File: src/rtl/sqrt_rem_seq_if.sv
// Handshake and result bus for the sequential square-root unit.
interface sqrt_rem_seq_if #(
    parameter int unsigned N = 16
);
    logic           flush;
    logic           in_valid;
    logic           in_ready;
    logic [N-1:0]   a;
    logic           round;
    logic           out_valid;
    logic           out_ready;
    logic [N/2-1:0] root;
    logic [N/2:0]   rem;
    logic           exact;
    logic           sat;

    modport master (
        output flush, in_valid, a, round, out_ready,
        input  in_ready, out_valid, root, rem, exact, sat
    );

    modport slave (
        input  flush, in_valid, a, round, out_ready,
        output in_ready, out_valid, root, rem, exact, sat
    );
endinterface

File: src/rtl/sqrt_rem_seq.sv
// Sequential digit-by-digit integer square root with floor remainder,
// optional round-to-nearest root and saturation flag. S root bits per clock.
module sqrt_rem_seq #(
    parameter int unsigned N = 16,
    parameter int unsigned S = 1
) (
    input logic           clk,
    input logic           rst,
    sqrt_rem_seq_if.slave bus
);
    localparam int unsigned H  = N / 2;
    localparam int unsigned L  = N / (2 * S);
    localparam int unsigned RW = H + 3;
    localparam int unsigned CW = (L > 1) ? $clog2(L) : 1;

    typedef enum logic [1:0] {IDLE, CALC, DONE} state_t;

    state_t         state_q;
    logic [N-1:0]   a_q;
    logic           round_q;
    logic [H-1:0]   q_q;
    logic [RW-1:0]  r_q;
    logic [CW-1:0]  cnt_q;
    logic [H-1:0]   root_q;
    logic [H:0]     rem_q;
    logic           exact_q;
    logic           sat_q;
    logic           out_valid_q;

    logic [N-1:0]   a_d;
    logic [H-1:0]   q_d;
    logic [RW-1:0]  r_d;
    logic [RW-1:0]  trial;
    logic [RW-1:0]  cmp;
    logic           inc;
    logic           sat_d;
    logic [H-1:0]   root_d;

    // S restoring root-digit steps per clock, consuming radicand bit pairs MSB-first
    always_comb begin
        a_d   = a_q;
        q_d   = q_q;
        r_d   = r_q;
        trial = '0;
        cmp   = '0;
        for (int unsigned i = 0; i < S; i++) begin
            trial = {r_d[RW-3:0], a_d[N-1 -: 2]};
            cmp   = {RW'(q_d) << 2} | RW'(1);
            if (trial >= cmp) begin
                r_d = trial - cmp;
                q_d = {q_d[H-2:0], 1'b1};
            end else begin
                r_d = trial;
                q_d = {q_d[H-2:0], 1'b0};
            end
            a_d = {a_d[N-3:0], 2'b00};
        end
    end

    // Round-to-nearest adjustment of the final floor root, saturating at all-ones
    always_comb begin
        inc    = round_q && (r_d > RW'(q_d));
        sat_d  = inc && (&q_d);
        root_d = (inc && !sat_d) ? q_d + H'(1) : q_d;
    end

    // Accept only while idle and not being flushed
    assign bus.in_ready  = (state_q == IDLE) && !bus.flush;
    assign bus.out_valid = out_valid_q;
    assign bus.root      = root_q;
    assign bus.rem       = rem_q;
    assign bus.exact     = exact_q;
    assign bus.sat       = sat_q;

    // Control FSM, datapath iteration and registered results
    always_ff @(posedge clk or posedge rst) begin
        if (rst) begin
            state_q     <= IDLE;
            a_q         <= '0;
            round_q     <= 1'b0;
            q_q         <= '0;
            r_q         <= '0;
            cnt_q       <= '0;
            root_q      <= '0;
            rem_q       <= '0;
            exact_q     <= 1'b0;
            sat_q       <= 1'b0;
            out_valid_q <= 1'b0;
        end else if (bus.flush) begin
            state_q     <= IDLE;
            out_valid_q <= 1'b0;
        end else begin
            case (state_q)
                IDLE: begin
                    if (bus.in_valid) begin
                        a_q     <= bus.a;
                        round_q <= bus.round;
                        q_q     <= '0;
                        r_q     <= '0;
                        cnt_q   <= '0;
                        state_q <= CALC;
                    end
                end
                CALC: begin
                    a_q   <= a_d;
                    q_q   <= q_d;
                    r_q   <= r_d;
                    cnt_q <= cnt_q + CW'(1);
                    if (cnt_q == CW'(L - 1)) begin
                        root_q      <= root_d;
                        rem_q       <= r_d[H:0];
                        exact_q     <= (r_d == '0);
                        sat_q       <= sat_d;
                        out_valid_q <= 1'b1;
                        state_q     <= DONE;
                    end
                end
                DONE: begin
                    if (bus.out_ready) begin
                        out_valid_q <= 1'b0;
                        state_q     <= IDLE;
                    end
                end
                default: state_q <= IDLE;
            endcase
        end
    end
endmodule

File: src/flat_wrapper.sv
// flat-port wrapper written by rule: the top's interface ports become plain ports
module sqrt_rem_seq_flat 
#(
    parameter int unsigned N = 16,
    parameter int unsigned S = 1
)
  (clk, rst, bus_flush, bus_in_valid, bus_a, bus_round, bus_out_ready, bus_in_ready, bus_out_valid, bus_root, bus_rem, bus_exact, bus_sat);
  sqrt_rem_seq_if #(.N(N)) bus_i ();
  input logic clk;
  input logic rst;
  input wire logic [$bits(bus_i.flush)-1:0] bus_flush;
  input wire logic [$bits(bus_i.in_valid)-1:0] bus_in_valid;
  input wire logic [$bits(bus_i.a)-1:0] bus_a;
  input wire logic [$bits(bus_i.round)-1:0] bus_round;
  input wire logic [$bits(bus_i.out_ready)-1:0] bus_out_ready;
  output wire logic [$bits(bus_i.in_ready)-1:0] bus_in_ready;
  output wire logic [$bits(bus_i.out_valid)-1:0] bus_out_valid;
  output wire logic [$bits(bus_i.root)-1:0] bus_root;
  output wire logic [$bits(bus_i.rem)-1:0] bus_rem;
  output wire logic [$bits(bus_i.exact)-1:0] bus_exact;
  output wire logic [$bits(bus_i.sat)-1:0] bus_sat;
  assign bus_i.flush = bus_flush;
  assign bus_i.in_valid = bus_in_valid;
  assign bus_i.a = bus_a;
  assign bus_i.round = bus_round;
  assign bus_i.out_ready = bus_out_ready;
  assign bus_in_ready = bus_i.in_ready;
  assign bus_out_valid = bus_i.out_valid;
  assign bus_root = bus_i.root;
  assign bus_rem = bus_i.rem;
  assign bus_exact = bus_i.exact;
  assign bus_sat = bus_i.sat;
  sqrt_rem_seq #(.N(N), .S(S)) u_core (.clk(clk), .rst(rst), .bus(bus_i));
endmodule
File: config.mk
export PLATFORM = asap7
export DESIGN_NAME = sqrt_rem_seq_flat
export DESIGN_NICKNAME = d
export VERILOG_FILES = /design/src/rtl/sqrt_rem_seq_if.sv /design/src/rtl/sqrt_rem_seq.sv /design/src/flat_wrapper.sv
export SDC_FILE = /design/constraint.sdc
export NUM_CORES = 1
export LEC_CHECK = 0
export ABC_AREA = 1
export BUFFER_PORTS_ARGS = -buffer_cell BUFx2_ASAP7_75t_R
export CAP_MARGIN = 25
export CORE_MARGIN = 2
export CORE_UTILIZATION = 61
export CORNER = BC
export DETAILED_ROUTE_END_ITERATION = 12
export GPL_ROUTABILITY_DRIVEN = 0
export PLACE_DENSITY = 0.9
export SETUP_SLACK_MARGIN = 10.0
export SYNTH_ARGS = -nofsm -noshare
export SYNTH_HDL_FRONTEND = slang
export SYNTH_SLANG_ARGS = --single-unit
File: constraint.sdc
# times in ps, capacitances in fF
create_clock -name clk -period 390 [get_ports clk]
set_input_delay 58.5 -clock clk [delete_from_list [all_inputs] [get_ports clk]]
set_output_delay 58.5 -clock clk [all_outputs]
set_load 3 [all_outputs]
[After elaboration in Yosys (flattened, before gate mapping)]
Cells that the tools add are included.
W data, S select, Z words.
Word-level totals
  register bits after elaboration: 59
  input port bits: 22
  output and inout bits: 21
  word-level logic and storage cells: 60
Cells by class
  add/sub/neg operators: 3
  magnitude comparators: 2
  equal/unequal tests: 7
  mux-type cells: 20
  bitwise gates (word level): 1
  reduce and logical (&&, ||, !) cells: 16
Operator list (count)
  $pmux W16 S2: 1
  $pmux W9 S2: 1
  $mux W16: 1
  $mux W8: 2
  $pmux W8 S2: 1
  $reduce_and A3 Y1: 5
  $ge A11 B10 Y1: 1
  $gt A11 B8 Y1: 1
  $logic_not A11 Y1: 1
  $mux W11: 1
  $sub A11 B10 Y11: 1
  $mux W9: 1
  $add A8 B1 Y8 const B: 1
  $mux W2: 4
  $reduce_and A8 Y1: 1
  $ne A3 B3 Y1 const B: 2
  $pmux W2 S3: 1
  $pmux W3 S2: 1
  $logic_and A1 B1 Y1: 4
  $mux W1: 4
  $add A3 B1 Y3 const B: 1
  $eq A3 B3 Y1 const B: 1
  $mux W3: 1
  $ne A3 B2 Y1 const B: 1
  9 further kinds: 10

[Depth between registers and ports, before layout]
Gate-level depths: netlist of the first run.
  word-level depth: 8
  gate-level depth with buffers: 20
  gate-level depth less buffers: 18

[Worst setup path before layout of the first run]
Ideal clock, no wire load.
  path kind: flip-flop to flip-flop
  start point: register u_core.r_q[6]
  end point: register u_core.root_q[3] (netlist: u_core.bus.root[3])
  library setup time: 15.1 ps
  data arrival time: 329.0 ps
  data required time: 374.9 ps
  path slack: 46.0 ps
  stages on the path, launching flop included: 18
  buffers on the path: 1
  period minus slack after synthesis: 344.0 ps
  path through: DFFASRHQNx1 -> BUFx6f -> XNOR2x1 -> NAND2x2 -> NOR2x2 -> AOI21x1 -> NAND2x2 -> NAND2x1 -> AOI21x1 -> OAI22x1 -> NOR2x2 -> INVx2 -> NOR2x1 -> AOI21x1 -> NAND2x2 -> NOR2x2 -> NOR2x1 -> OAI21x1
On the way
  longest elaborated chain between the ends: 8
  elaborated cells on any way between the ends: 12
  those cells by class: add/sub (2); order compare (2); mux (3); reduce/logical (5)
RTL lines
  start: declaration: line sqrt_rem_seq.sv:22  | logic [RW-1:0] r_q;
  start signal: assignment: line sqrt_rem_seq.sv:107  | r_q <= r_d;
  $sub A11 B10 Y11 / $ge A11 B10 Y1 (equally long branches): line sqrt_rem_seq.sv:50, sqrt_rem_seq.sv:49
  $mux W11 / $mux W1 (equally long branches): line sqrt_rem_seq.sv:49  | if (trial >= cmp) begin
  $gt A11 B8 Y1: line sqrt_rem_seq.sv:62  | inc = round_q && (r_d > RW'(q_d));
  $logic_and A1 B1 Y1: line sqrt_rem_seq.sv:62
  $logic_and A1 B1 Y1: line sqrt_rem_seq.sv:63  | sat_d = inc && (&q_d);
  $logic_not A1 Y1: line sqrt_rem_seq.sv:64  | root_d = (inc && !sat_d) ? q_d + H'(1) : q_d;
  $logic_and A1 B1 Y1: line sqrt_rem_seq.sv:64
  $mux W8 *: line sqrt_rem_seq.sv:64
  end signal: assignment: line sqrt_rem_seq.sv:110  | root_q <= root_d;
  end: declaration: line sqrt_rem_seq.sv:24  | logic [H-1:0] root_q;
Every way passes the cells marked *; elsewhere a longest branch is shown, timed or not.
A chain may end at the register's enable or synchronous reset.

[Worst setup path in the final report of the first run]
  start point: register u_core.q_q[4]
  end point: register u_core.root_q[2] (netlist: u_core.bus.root[2])
On the way
  longest elaborated chain between the ends: 8
  elaborated cells on any way between the ends: 12
  those cells by class: add/sub (2); order compare (2); mux (3); reduce/logical (5)
RTL lines
  start: declaration: line sqrt_rem_seq.sv:21  | logic [H-1:0] q_q;
  start signal: assignment: line sqrt_rem_seq.sv:106  | q_q <= q_d;
  $sub A11 B10 Y11 / $ge A11 B10 Y1 (equally long branches): line sqrt_rem_seq.sv:50, sqrt_rem_seq.sv:49
  $mux W11 / $mux W1 (equally long branches): line sqrt_rem_seq.sv:49
  $gt A11 B8 Y1: line sqrt_rem_seq.sv:62
  $logic_and A1 B1 Y1: line sqrt_rem_seq.sv:62
  $logic_and A1 B1 Y1: line sqrt_rem_seq.sv:63
  $logic_not A1 Y1: line sqrt_rem_seq.sv:64
  $logic_and A1 B1 Y1: line sqrt_rem_seq.sv:64
  $mux W8 *: line sqrt_rem_seq.sv:64
Marked as above.

==> results of run 1 <==
[through the flow]
step	util [%]	worst slack [ps]
finish	70.7	23.8
global route	70.7	13.9
CTS	70.0	14.2
detailed placement	68.4	18.5
global placement	68.4	28.0
floorplan	-	46.0
[per-layer routing]
metal / routed length (um) / up-vias / track usage (%)
M2: 469 / 2827 / 17.6
M7: 0 / - / 0
M5: 37 / 0 / 1.66
M3: 794 / 387 / 18.4
M1: - / 1947 / -
M4: 190 / 52 / 3.12
M6: 0 / 0 / 0
[placed cells by master (no fill, tap or decap), drive strengths merged, types with 2 or more instances in the layout]
master / instances
AND2: 7
AND3: 10
AO21: 41
AO22: 14
AO32: 19
AOI21: 39
BUF: 81
DFFASRHQN: 59
INV: 102
NAND2: 57
NAND3: 12
NOR2: 69
OA21: 17
OAI21: 44
OAI22: 2
TIEHI: 59
XNOR2: 6
XOR2: 18
[cells by family (layout without fill, tap and decap cells)]
logic type,Yosys count,after routing,synth area share (%)
DFF,59,59,32.0
other,1,59,0.0626
xor gates and xnor gates,24,24,5.55
buffers and inverters,126,183,10.7
AOI/OAI and AO/OA,179,179,28.4
and+or+nand+nor,160,160,23.3
[worst max path at each step]
stage	startpoint	endpoint
6_report	u_core.q_q[4]	u_core.bus.root[2]
5_1_grt	u_core.q_q[6]	u_core.bus.root[2]
4_1_cts	u_core.q_q[2]	u_core.bus.root[3]
3_5_place_dp	u_core.q_q[2]	u_core.bus.root[2]
3_3_place_gp	u_core.q_q[2]	u_core.bus.root[2]
2_1_floorplan	u_core.r_q[6]	u_core.bus.root[3]
[synth_stat cells, drive strengths merged]
cell type and n:
AOI22 1, NOR2 69, BUF 27, NAND2 57, DFFASRHQN 59, INV 99, XNOR2 6, AND4 1
AO21 41, OR2 1, OA21 17, XOR2 18, AOI21 39, AO221 1, AO32 19, OR4 1
NOR3 1, NAND3 12, OAI21 44, AND3 10, AND2 7, OAI22 2, AOI211 1, TIEHI 1
AO22 14, AND5 1
[repair_timing]
item                                    CTS  global route
resized for setup                         0             1
setup buffers                             0             8
endpoints found under the setup margin    0             7
[sequential cells by signal (all words and copies together), names as in the netlist]
register              cells
u_core.a_q               16
u_core.bus.exact          1
u_core.bus.out_valid      1
u_core.bus.rem            9
u_core.bus.root           8
u_core.bus.sat            1
u_core.cnt_q              3
u_core.q_q                8
u_core.r_q                9
u_core.round_q            1
u_core.state_q            2
[where the power goes]
group / internal [mW] / switching (mW) / total (mW)
Clock: 0.0996 / 0.0896 / 0.189
Sequential: 0.269 / 0.0609 / 0.330
Combinational: 0.635 / 1.09 / 1.73
[final cells by class]
class,count,area [um^2]
clock inverters,3,0.248
fillers,518,32.9
repair buffers,69,5.48
flip-flops and latches,59,22.4
inverters,99,4.65
well taps,78,2.27
clock buffers,12,1.50
multi-input cells,363,40.1
tie cells,59,2.58
==> impl_metrics.env, run 1 <==
export IMPL_critPathMaxStageDelay_ps=67
export IMPL_hp_start="bus_round"
export IMPL_r2r_start="u_core.q_q[4]"
export IMPL_clkTransAtPathRegs_ps=17
export IMPL_ys_seq_elements=59
export IMPL_path_class="flip-flop to flip-flop"
export IMPL_dp_cells=719
export IMPL_slew_violations=0
export IMPL_drcViolationCount=0
export IMPL_grt_overflow=0
export IMPL_grt_max_degree=60
export IMPL_routed_via_count=5213
export IMPL_cts_hold_fix_buffers=0
export IMPL_cts_sinks=59
export IMPL_yosys_area_top_type="DFFASRHQNx1"
export IMPL_outcome="complete, no violations"
export IMPL_cp_end_kind="flip-flop"
export IMPL_finalCritPeriodShare_pct=93.9
export IMPL_nets=682
export IMPL_ys_seq_area_share_pct=32.0
export IMPL_die_area_um2=216
export IMPL_drt_first_iter_violations=119
export IMPL_skew_ps=3.55
export IMPL_critical_path_depth=16
export IMPL_final_area_um2=79.2
export IMPL_dp_final_hpwl_um=1160
export IMPL_synth_top_area_share_pct=32.0
export IMPL_synth_cells=549
export IMPL_wl_um=1490
export IMPL_cts_tree="done"
export IMPL_timing_slew_headroom_pct=51.3
export IMPL_cp_max_fo=13
export IMPL_peakVddDrop_v=0.0202
export IMPL_antenna_left=0
export IMPL_rows=39
export IMPL_rsz0062_at_grt="false"
export IMPL_fin_crit_ps=366
export IMPL_worst_path_most_repeated_cell="NOR2x1"
export IMPL_max_slew_worst_pin_slew_ps=156
export IMPL_fin_worst_hold_slack_ps=24.6
export IMPL_vias_per_cell=7.03
export IMPL_n_antenna_cell=0
export IMPL_routedWlPerCell_um=2.01
export IMPL_cts_max_path_buffers=2
export IMPL_port_buffers=42
export IMPL_grt_pass1_wl_um=2400
export IMPL_slowest_stage="DFFASRHQNx1"
export IMPL_area_growth_pct=13.3
export IMPL_total_power_mw=2.25
export IMPL_synth_avg_cell_area_um2=0.127
export IMPL_maxCapViolations=0
export IMPL_clock_root_buffer="BUFx4"
export IMPL_r2r_slack_ps=24
export IMPL_setup_tns_ps=0
export IMPL_crit_buf_inv=1
export IMPL_synth_distinct_cells=38
export IMPL_drive_gt1_share_pct=24.4
export IMPL_worstPathCellList="XNOR2x2 > NAND2x1 > NOR2x1 > NAND3x2 > NAND2x2 > NAND2x1 > AOI21x1 > OAI22x1 > NOR2x2 > INVx2 > NOR2x1 > AOI21x1 > NAND2x2 > NOR2x2 > NOR2x1 > OAI21x1"
export IMPL_powerDensity_nw_per_um2=28400
export IMPL_first_global_vias=4830
export IMPL_min_to="u_core.round_q"
export IMPL_die_height_um=14.7
export IMPL_start_util_pct=62.4
export IMPL_syn_cell_area_um2=69.9
export IMPL_fmax_mhz=2730
export IMPL_core_um2=112
export IMPL_rr_worst_depth=16
export IMPL_synth_area_leaders="DFFASRHQNx1 (32%), NOR2x1 (7.8%), OAI21x1 (7.3%), AOI21x1 (6.5%), NAND2x1 (5.8%)"
export IMPL_layoutNonFillerInstCount=742
export IMPL_hp_class="input port to flip-flop"
export IMPL_power_leakage_nw=42.2
export IMPL_setup_viol=0
export IMPL_hold_depth=2
export IMPL_io_pins=43
export IMPL_numCtsBuffers=9
export IMPL_dieWidth_um=14.7
export IMPL_placed_area_um2=76.6
export IMPL_required_ps=423
export IMPL_insertion_delay_ps=46
export IMPL_grt_use_total_pct=8.44
export IMPL_hold_viol=0
export IMPL_ys_warn_count=1
export IMPL_htreeDepth=3
export IMPL_r2r_end="u_core.bus.root[2]"
export IMPL_critical_path_top_delay_family="simple AND/OR/NAND/NOR gates"
export IMPL_critical_path_arrival_ps=399
export IMPL_firstDrtPassIters=4
export IMPL_setup_worst_path_start_class="flip-flop"
(Power assumes the default switching activity.)
==> run 2: changes to the inputs <==
- CELL_PAD_IN_SITES_DETAIL_PLACEMENT: unset -> 1
- CELL_PAD_IN_SITES_GLOBAL_PLACEMENT: unset -> 1
- CORE_UTILIZATION: 61 -> 49
==> run 2 against run 1 <==
Compared with the run above: worst hold slack worse by 0.50 ps; sequential share of layout area is 0.34 points lower; register-to-register slack better by 5 ps; final cell count is 2.2% higher; global-route usage is 0.32 points lower; maximum frequency is 1.5% higher; die area is 18% higher; flip-flop and latch count stayed put; clock skew is 0.64 ps lower; routed wire length is 13% higher; via count is 3.3% higher; count of clock-buffer cells in the layout is 3 higher; critical endpoint is now u_core.bus.root[4]; largest power group unchanged; highest routed layer unchanged.
==> impl_metrics.env, run 2 (synthesis results as in run 1) <==
export IMPL_nets=689
export IMPL_io_pins=43
export IMPL_path_class="flip-flop to flip-flop"
export IMPL_power_leakage_nw=43.6
export IMPL_htreeDepth=3
export IMPL_clock_root_buffer="BUFx4"
export IMPL_insertion_delay_ps=47
export IMPL_dp_final_hpwl_um=1280
export IMPL_powerDensity_nw_per_um2=28400
export IMPL_port_buffers=42
export IMPL_fmax_mhz=2770
export IMPL_required_ps=422
export IMPL_cts_max_path_buffers=2
export IMPL_pre_cts_ws_ps=19.0
export IMPL_cts_tree="done"
export IMPL_routedWlPerCell_um=2.23
export IMPL_die_area_um2=254
export IMPL_wl_m2_um=567
export IMPL_drt_first_iter_violations=136
export IMPL_fin_ws_ps=29.2
export IMPL_cp_end_kind="flip-flop"
export IMPL_grt_overflow=0
export IMPL_first_global_vias=5053
export IMPL_layoutNonFillerInstCount=758
export IMPL_wl_um=1690
export IMPL_total_power_mw=2.27
export IMPL_grt_pass1_wl_um=2600
export IMPL_n_antenna_cell=0
export IMPL_hold_depth=2
export IMPL_vias_per_cell=7.11
export IMPL_numCtsBuffers=9
export IMPL_drive_gt1_share_pct=25.3
export IMPL_grt_use_total_pct=8.12
export IMPL_fin_crit_ps=361
export IMPL_clkTransAtPathRegs_ps=16
export IMPL_slew_violations=0
export IMPL_outcome="complete, no violations"
export IMPL_finalCritPeriodShare_pct=92.5
export IMPL_hp_class="input port to flip-flop"
export IMPL_area_growth_pct=14.7
export IMPL_core_um2=138
export IMPL_placed_area_um2=76.8
export IMPL_drcViolationCount=0
export IMPL_critical_path_arrival_ps=393
export IMPL_m4_length_um=181
export IMPL_antenna_left=0
export IMPL_top_register="u_core.a_q"
export IMPL_start_util_pct=50.7
export IMPL_largest_register_ffs=16
export IMPL_wl_m3_um=907
export IMPL_setup_tns_ps=0
export IMPL_setup_viol=0
export IMPL_cts_hold_fix_buffers=0
export IMPL_max_slew_worst_pin_slew_ps=110
export IMPL_final_cell_mix="INVx1 (89), NOR2x1 (61), DFFASRHQNx1 (59), TIEHIx1 (59)"
export IMPL_maxCapViolations=0
export IMPL_die_height_um=15.9
export IMPL_rsz0062_at_grt="false"
export IMPL_peakVddDrop_v=0.00696
export IMPL_firstDrtPassIters=4
export IMPL_skew_ps=2.91
export IMPL_mostFrequentLayoutCell="INVx1"
export IMPL_final_area_um2=80.1
export IMPL_hold_viol=0
export IMPL_routed_via_count=5387
export IMPL_cts_sinks=59
export IMPL_dieWidth_um=15.9
export IMPL_rows=43
export IMPL_setup_worst_path_start_class="flip-flop"
export IMPL_timing_slew_headroom_pct=65.5
export IMPL_cp_max_fo=9
export IMPL_rr_worst_depth=17
export IMPL_dp_cells=726
export IMPL_grt_max_degree=60
run 2: changes by cell type in the layout (fill, tap and decap cells not counted):
cell,delta
BUFx2,+4
INVx3,-2
INVx4,+1
INVx5,-1
BUFx12,-1
BUFx3,+3
BUFx6f,+4
run 2: worst max-delay path, stage by stage, from the launching register on:
cell and delay (ps):
DFFASRHQNx1 65, BUFx3 23, XOR2x2 26, NOR2x1 11, NAND2x1 14, NOR3x1 20, NOR2x2 27, NAND2x1 20
NAND3x1 29, NAND2x1 11, NOR2x1 12, NAND2x2 9, NOR2x1 9, AOI21x1 12, NAND2x2 18, OR2x2 18
NAND2x1 7, AOI21x1 9
run 2: layout make-up:
| class | count | area (um^2) |
|---|---|---|
| fill | 1032 | 57.8 |
| multi-input combinational | 363 | 40.1 |
| sequential | 59 | 22.4 |
| timing repair buffer | 76 | 6.33 |
| inverter | 99 | 4.65 |
| tie | 59 | 2.58 |
| tap | 86 | 2.51 |
| clock buffer | 15 | 1.56 |
| clock inverter | 1 | 0.0875 |
run 2: where the power goes:
part | total (mW) | internal [mW] | switching (mW)
combinational | 1.76 | 0.643 | 1.12
clock | 0.181 | 0.0923 | 0.0887
sequential | 0.328 | 0.269 | 0.0589
run 2: worst paths after layout:
check / from / endpoint / slack [ps]
setup / recovery: u_core.q_q[6] / u_core.bus.root[4] / 29
hold / removal: bus_round / u_core.round_q / 24
max in group asynchronous: rst / u_core.a_q[11] / 325
min in group asynchronous: rst / u_core.bus.rem[0] / 31
setup reg to reg: u_core.q_q[6] / u_core.bus.root[4] / 29
hold reg to reg: u_core.bus.rem[1] / u_core.bus.rem[1] / 46
run 2: through the flow:
stage | utilization [%] | hold slack [ps]
after floorplan | - | 43.4
after global placement | 55.7 | 44.8
after detailed placement | 55.7 | 46.1
after CTS | 56.9 | 22.6
after global routing | 58.1 | 21.5
final | 58.1 | 24.1
run 2: metal layers:
metal	global-route usage (%)	part of all wire, %
M2	16.6	34
M4	2.86	11
M5	1.54	2.0
M6	0	0
M7	0	0
M3	18.1	54
run 2: timing repair:
| action | 4_1_cts | 5_1_grt |
|---|---|---|
| resized for setup | 0 | 1 |
| hold endpoints to repair | 0 | 0 |
| setup buffers | 0 | 16 |
| endpoints found under the setup margin | 0 | 7 |
==> run 3: changes to the inputs <==
- ABC_CLOCK_PERIOD_IN_PS: unset -> 420
- CELL_PAD_IN_SITES_DETAIL_PLACEMENT: 1 -> 2
- CELL_PAD_IN_SITES_GLOBAL_PLACEMENT: 1 -> 2
- CORE_UTILIZATION: 49 -> 43
- PLACE_DENSITY: 0.9 -> 0.94
- clock period: 390 -> 420 ps (I/O delays scaled with it)
==> run 3 against run 2 <==
Compared with the run above: utilization decreased by 8.3 points; maximum frequency is 8.4% lower; first-iteration DRC count down 5.9%; combinational power down 9.7%; critical path depth shrank 2; worst setup slack got worse by 3.0 ps; sequential share of layout area up 0.57 points; sequential power is 5% lower; critical endpoint is now u_core.bus.root[2]; largest cell class unchanged.
==> impl_metrics.env, run 3 (synthesis results as in run 1) <==
export IMPL_n_antenna_cell=0
export IMPL_core_um2=158
export IMPL_fin_ws_ps=26.2
export IMPL_routedWlPerCell_um=2.59
export IMPL_critical_path_arrival_ps=429
export IMPL_cp_max_fo=9
export IMPL_insertion_delay_ps=48
export IMPL_fin_crit_ps=394
export IMPL_grt_pass1_wl_um=2950
export IMPL_multiInputGateArea_um2=40.1
export IMPL_powerDensity_nw_per_um2=26700
export IMPL_clock_root_buffer="BUFx4"
export IMPL_timing_slew_headroom_pct=49.9
export IMPL_numCtsBuffers=9
export IMPL_grt_use_total_pct=8.36
export IMPL_cts_max_path_buffers=2
export IMPL_hp_class="input port to flip-flop"
export IMPL_outcome="complete, no violations"
export IMPL_setup_worst_path_start_class="flip-flop"
export IMPL_area_growth_pct=12.4
export IMPL_pre_cts_ws_ps=23.7
export IMPL_vias_per_cell=7.00
export IMPL_largest_register_ffs=16
export IMPL_dp_final_hpwl_um=1380
export IMPL_rows=46
export IMPL_port_buffers=42
export IMPL_cts_sinks=59
export IMPL_firstDrtPassIters=4
export IMPL_drive_gt1_share_pct=22.9
export IMPL_routed_via_count=5200
export IMPL_antenna_left=0
export IMPL_nets=668
export IMPL_htreeDepth=3
export IMPL_die_area_um2=280
export IMPL_io_pins=43
export IMPL_mostFrequentLayoutCell="INVx1"
export IMPL_die_height_um=16.7
export IMPL_setup_tns_ps=0
export IMPL_wl_m2_um=670
export IMPL_register_area_um2=22.4
export IMPL_hold_viol=0
export IMPL_peakVddDrop_v=0.00574
export IMPL_drt_first_iter_violations=128
export IMPL_power_leakage_nw=41.1
export IMPL_required_ps=455
export IMPL_placed_area_um2=76.3
export IMPL_fmax_mhz=2540
export IMPL_wl_um=1920
export IMPL_first_global_vias=5231
export IMPL_grt_overflow=0
export IMPL_top_register="u_core.a_q"
export IMPL_max_slew_worst_pin_slew_ps=160
export IMPL_setup_viol=0
export IMPL_grt_max_degree=60
export IMPL_path_class="flip-flop to flip-flop"
export IMPL_clkTransAtPathRegs_ps=16
export IMPL_cp_end_kind="flip-flop"
export IMPL_start_util_pct=44.3
export IMPL_final_area_um2=78.5
export IMPL_skew_ps=3.11
export IMPL_finalCritPeriodShare_pct=93.8
export IMPL_drcViolationCount=0
export IMPL_wl_m3_um=1060
export IMPL_rsz0062_at_grt="false"
export IMPL_slew_violations=0
export IMPL_dieWidth_um=16.7
export IMPL_cts_tree="done"
export IMPL_final_cell_mix="INVx1 (89), NOR2x1 (61), DFFASRHQNx1 (59), TIEHIx1 (59), NAND2x1 (46)"
export IMPL_maxCapViolations=0
export IMPL_m4_length_um=131
export IMPL_fin_worst_hold_slack_ps=28.2
export IMPL_fillers=1065
run 3: cell count changes in the layout (fill, tap and decap cells not counted), sizes merged:
cell	before	now
BUF	91	69
INV	100	101
run 3: report_power, final:
| part | internal [mW] | switching [mW] |
|---|---|---|
| logic | 0.546 | 1.05 |
| registers | 0.250 | 0.0618 |
| clock network | 0.108 | 0.0871 |
run 3: per-layer routing:
metal | vias up | track usage (%) | part of all wire [%]
M3 | 231 | 19.4 | 55
M6 | 0 | 0 | 0
M1 | 1920 | - | -
M5 | 0 | 2.40 | 3.2
M2 | 3003 | 16.0 | 35
M4 | 46 | 2.34 | 6.8
M7 | - | 0 | 0
run 3: final timing paths:
path	startpoint	to	slack [ps]	cells after the start
setup / recovery	u_core.q_q[3]	u_core.bus.root[2]	26	15
hold / removal	bus_round	u_core.round_q	28	2
setup reg to reg	u_core.q_q[3]	u_core.bus.root[2]	26	15
hold reg to reg	u_core.cnt_q[0]	u_core.cnt_q[0]	47	1
max in group asynchronous	rst	u_core.bus.rem[1]	332	3
min in group asynchronous	rst	u_core.a_q[7]	46	3
run 3: stage by stage:
stage	util [%]	std cells	total power, mW
final	49.8	743	2.10
after global routing	49.8	743	2.17
after CTS	49.6	741	2.09
after detailed placement	48.4	725	1.87
after global placement	48.4	725	1.83
after floorplan	-	607	1.69
run 3: area by class of cell:
type                            instances  share of cell area [%]
Inverter                               99                    5.92
Sequential cell                        59                    28.5
Clock inverter                          2                   0.223
Multi-Input combinational cell        363                    51.0
Clock buffer                           14                    2.25
Timing Repair Buffer                   55                    5.42
Tap cell                               92                    3.42
Tie cell                               59                    3.29
run 3: worst max-delay path, cell delays in order, from the launching register on:
cell	delay, ps
DFFASRHQNx1	70
XOR2x2	39
NOR2x1	14
NAND2x1	11
NOR3x1	31
NOR2x2	36
NAND2x1	27
NAND2x2	12
NAND2x1	16
AND4x1	34
OAI21x1	13
NOR2x1	14
NOR2x2	15
NAND2x2	17
OAI21x1	10
OAI21x1	12
run 3: repair_timing:
action | CTS | global route
hold buffers | 0 | 0
setup endpoints to repair | 0 | 7
gates resized for setup | 0 | 1
setup buffers | 0 | 2
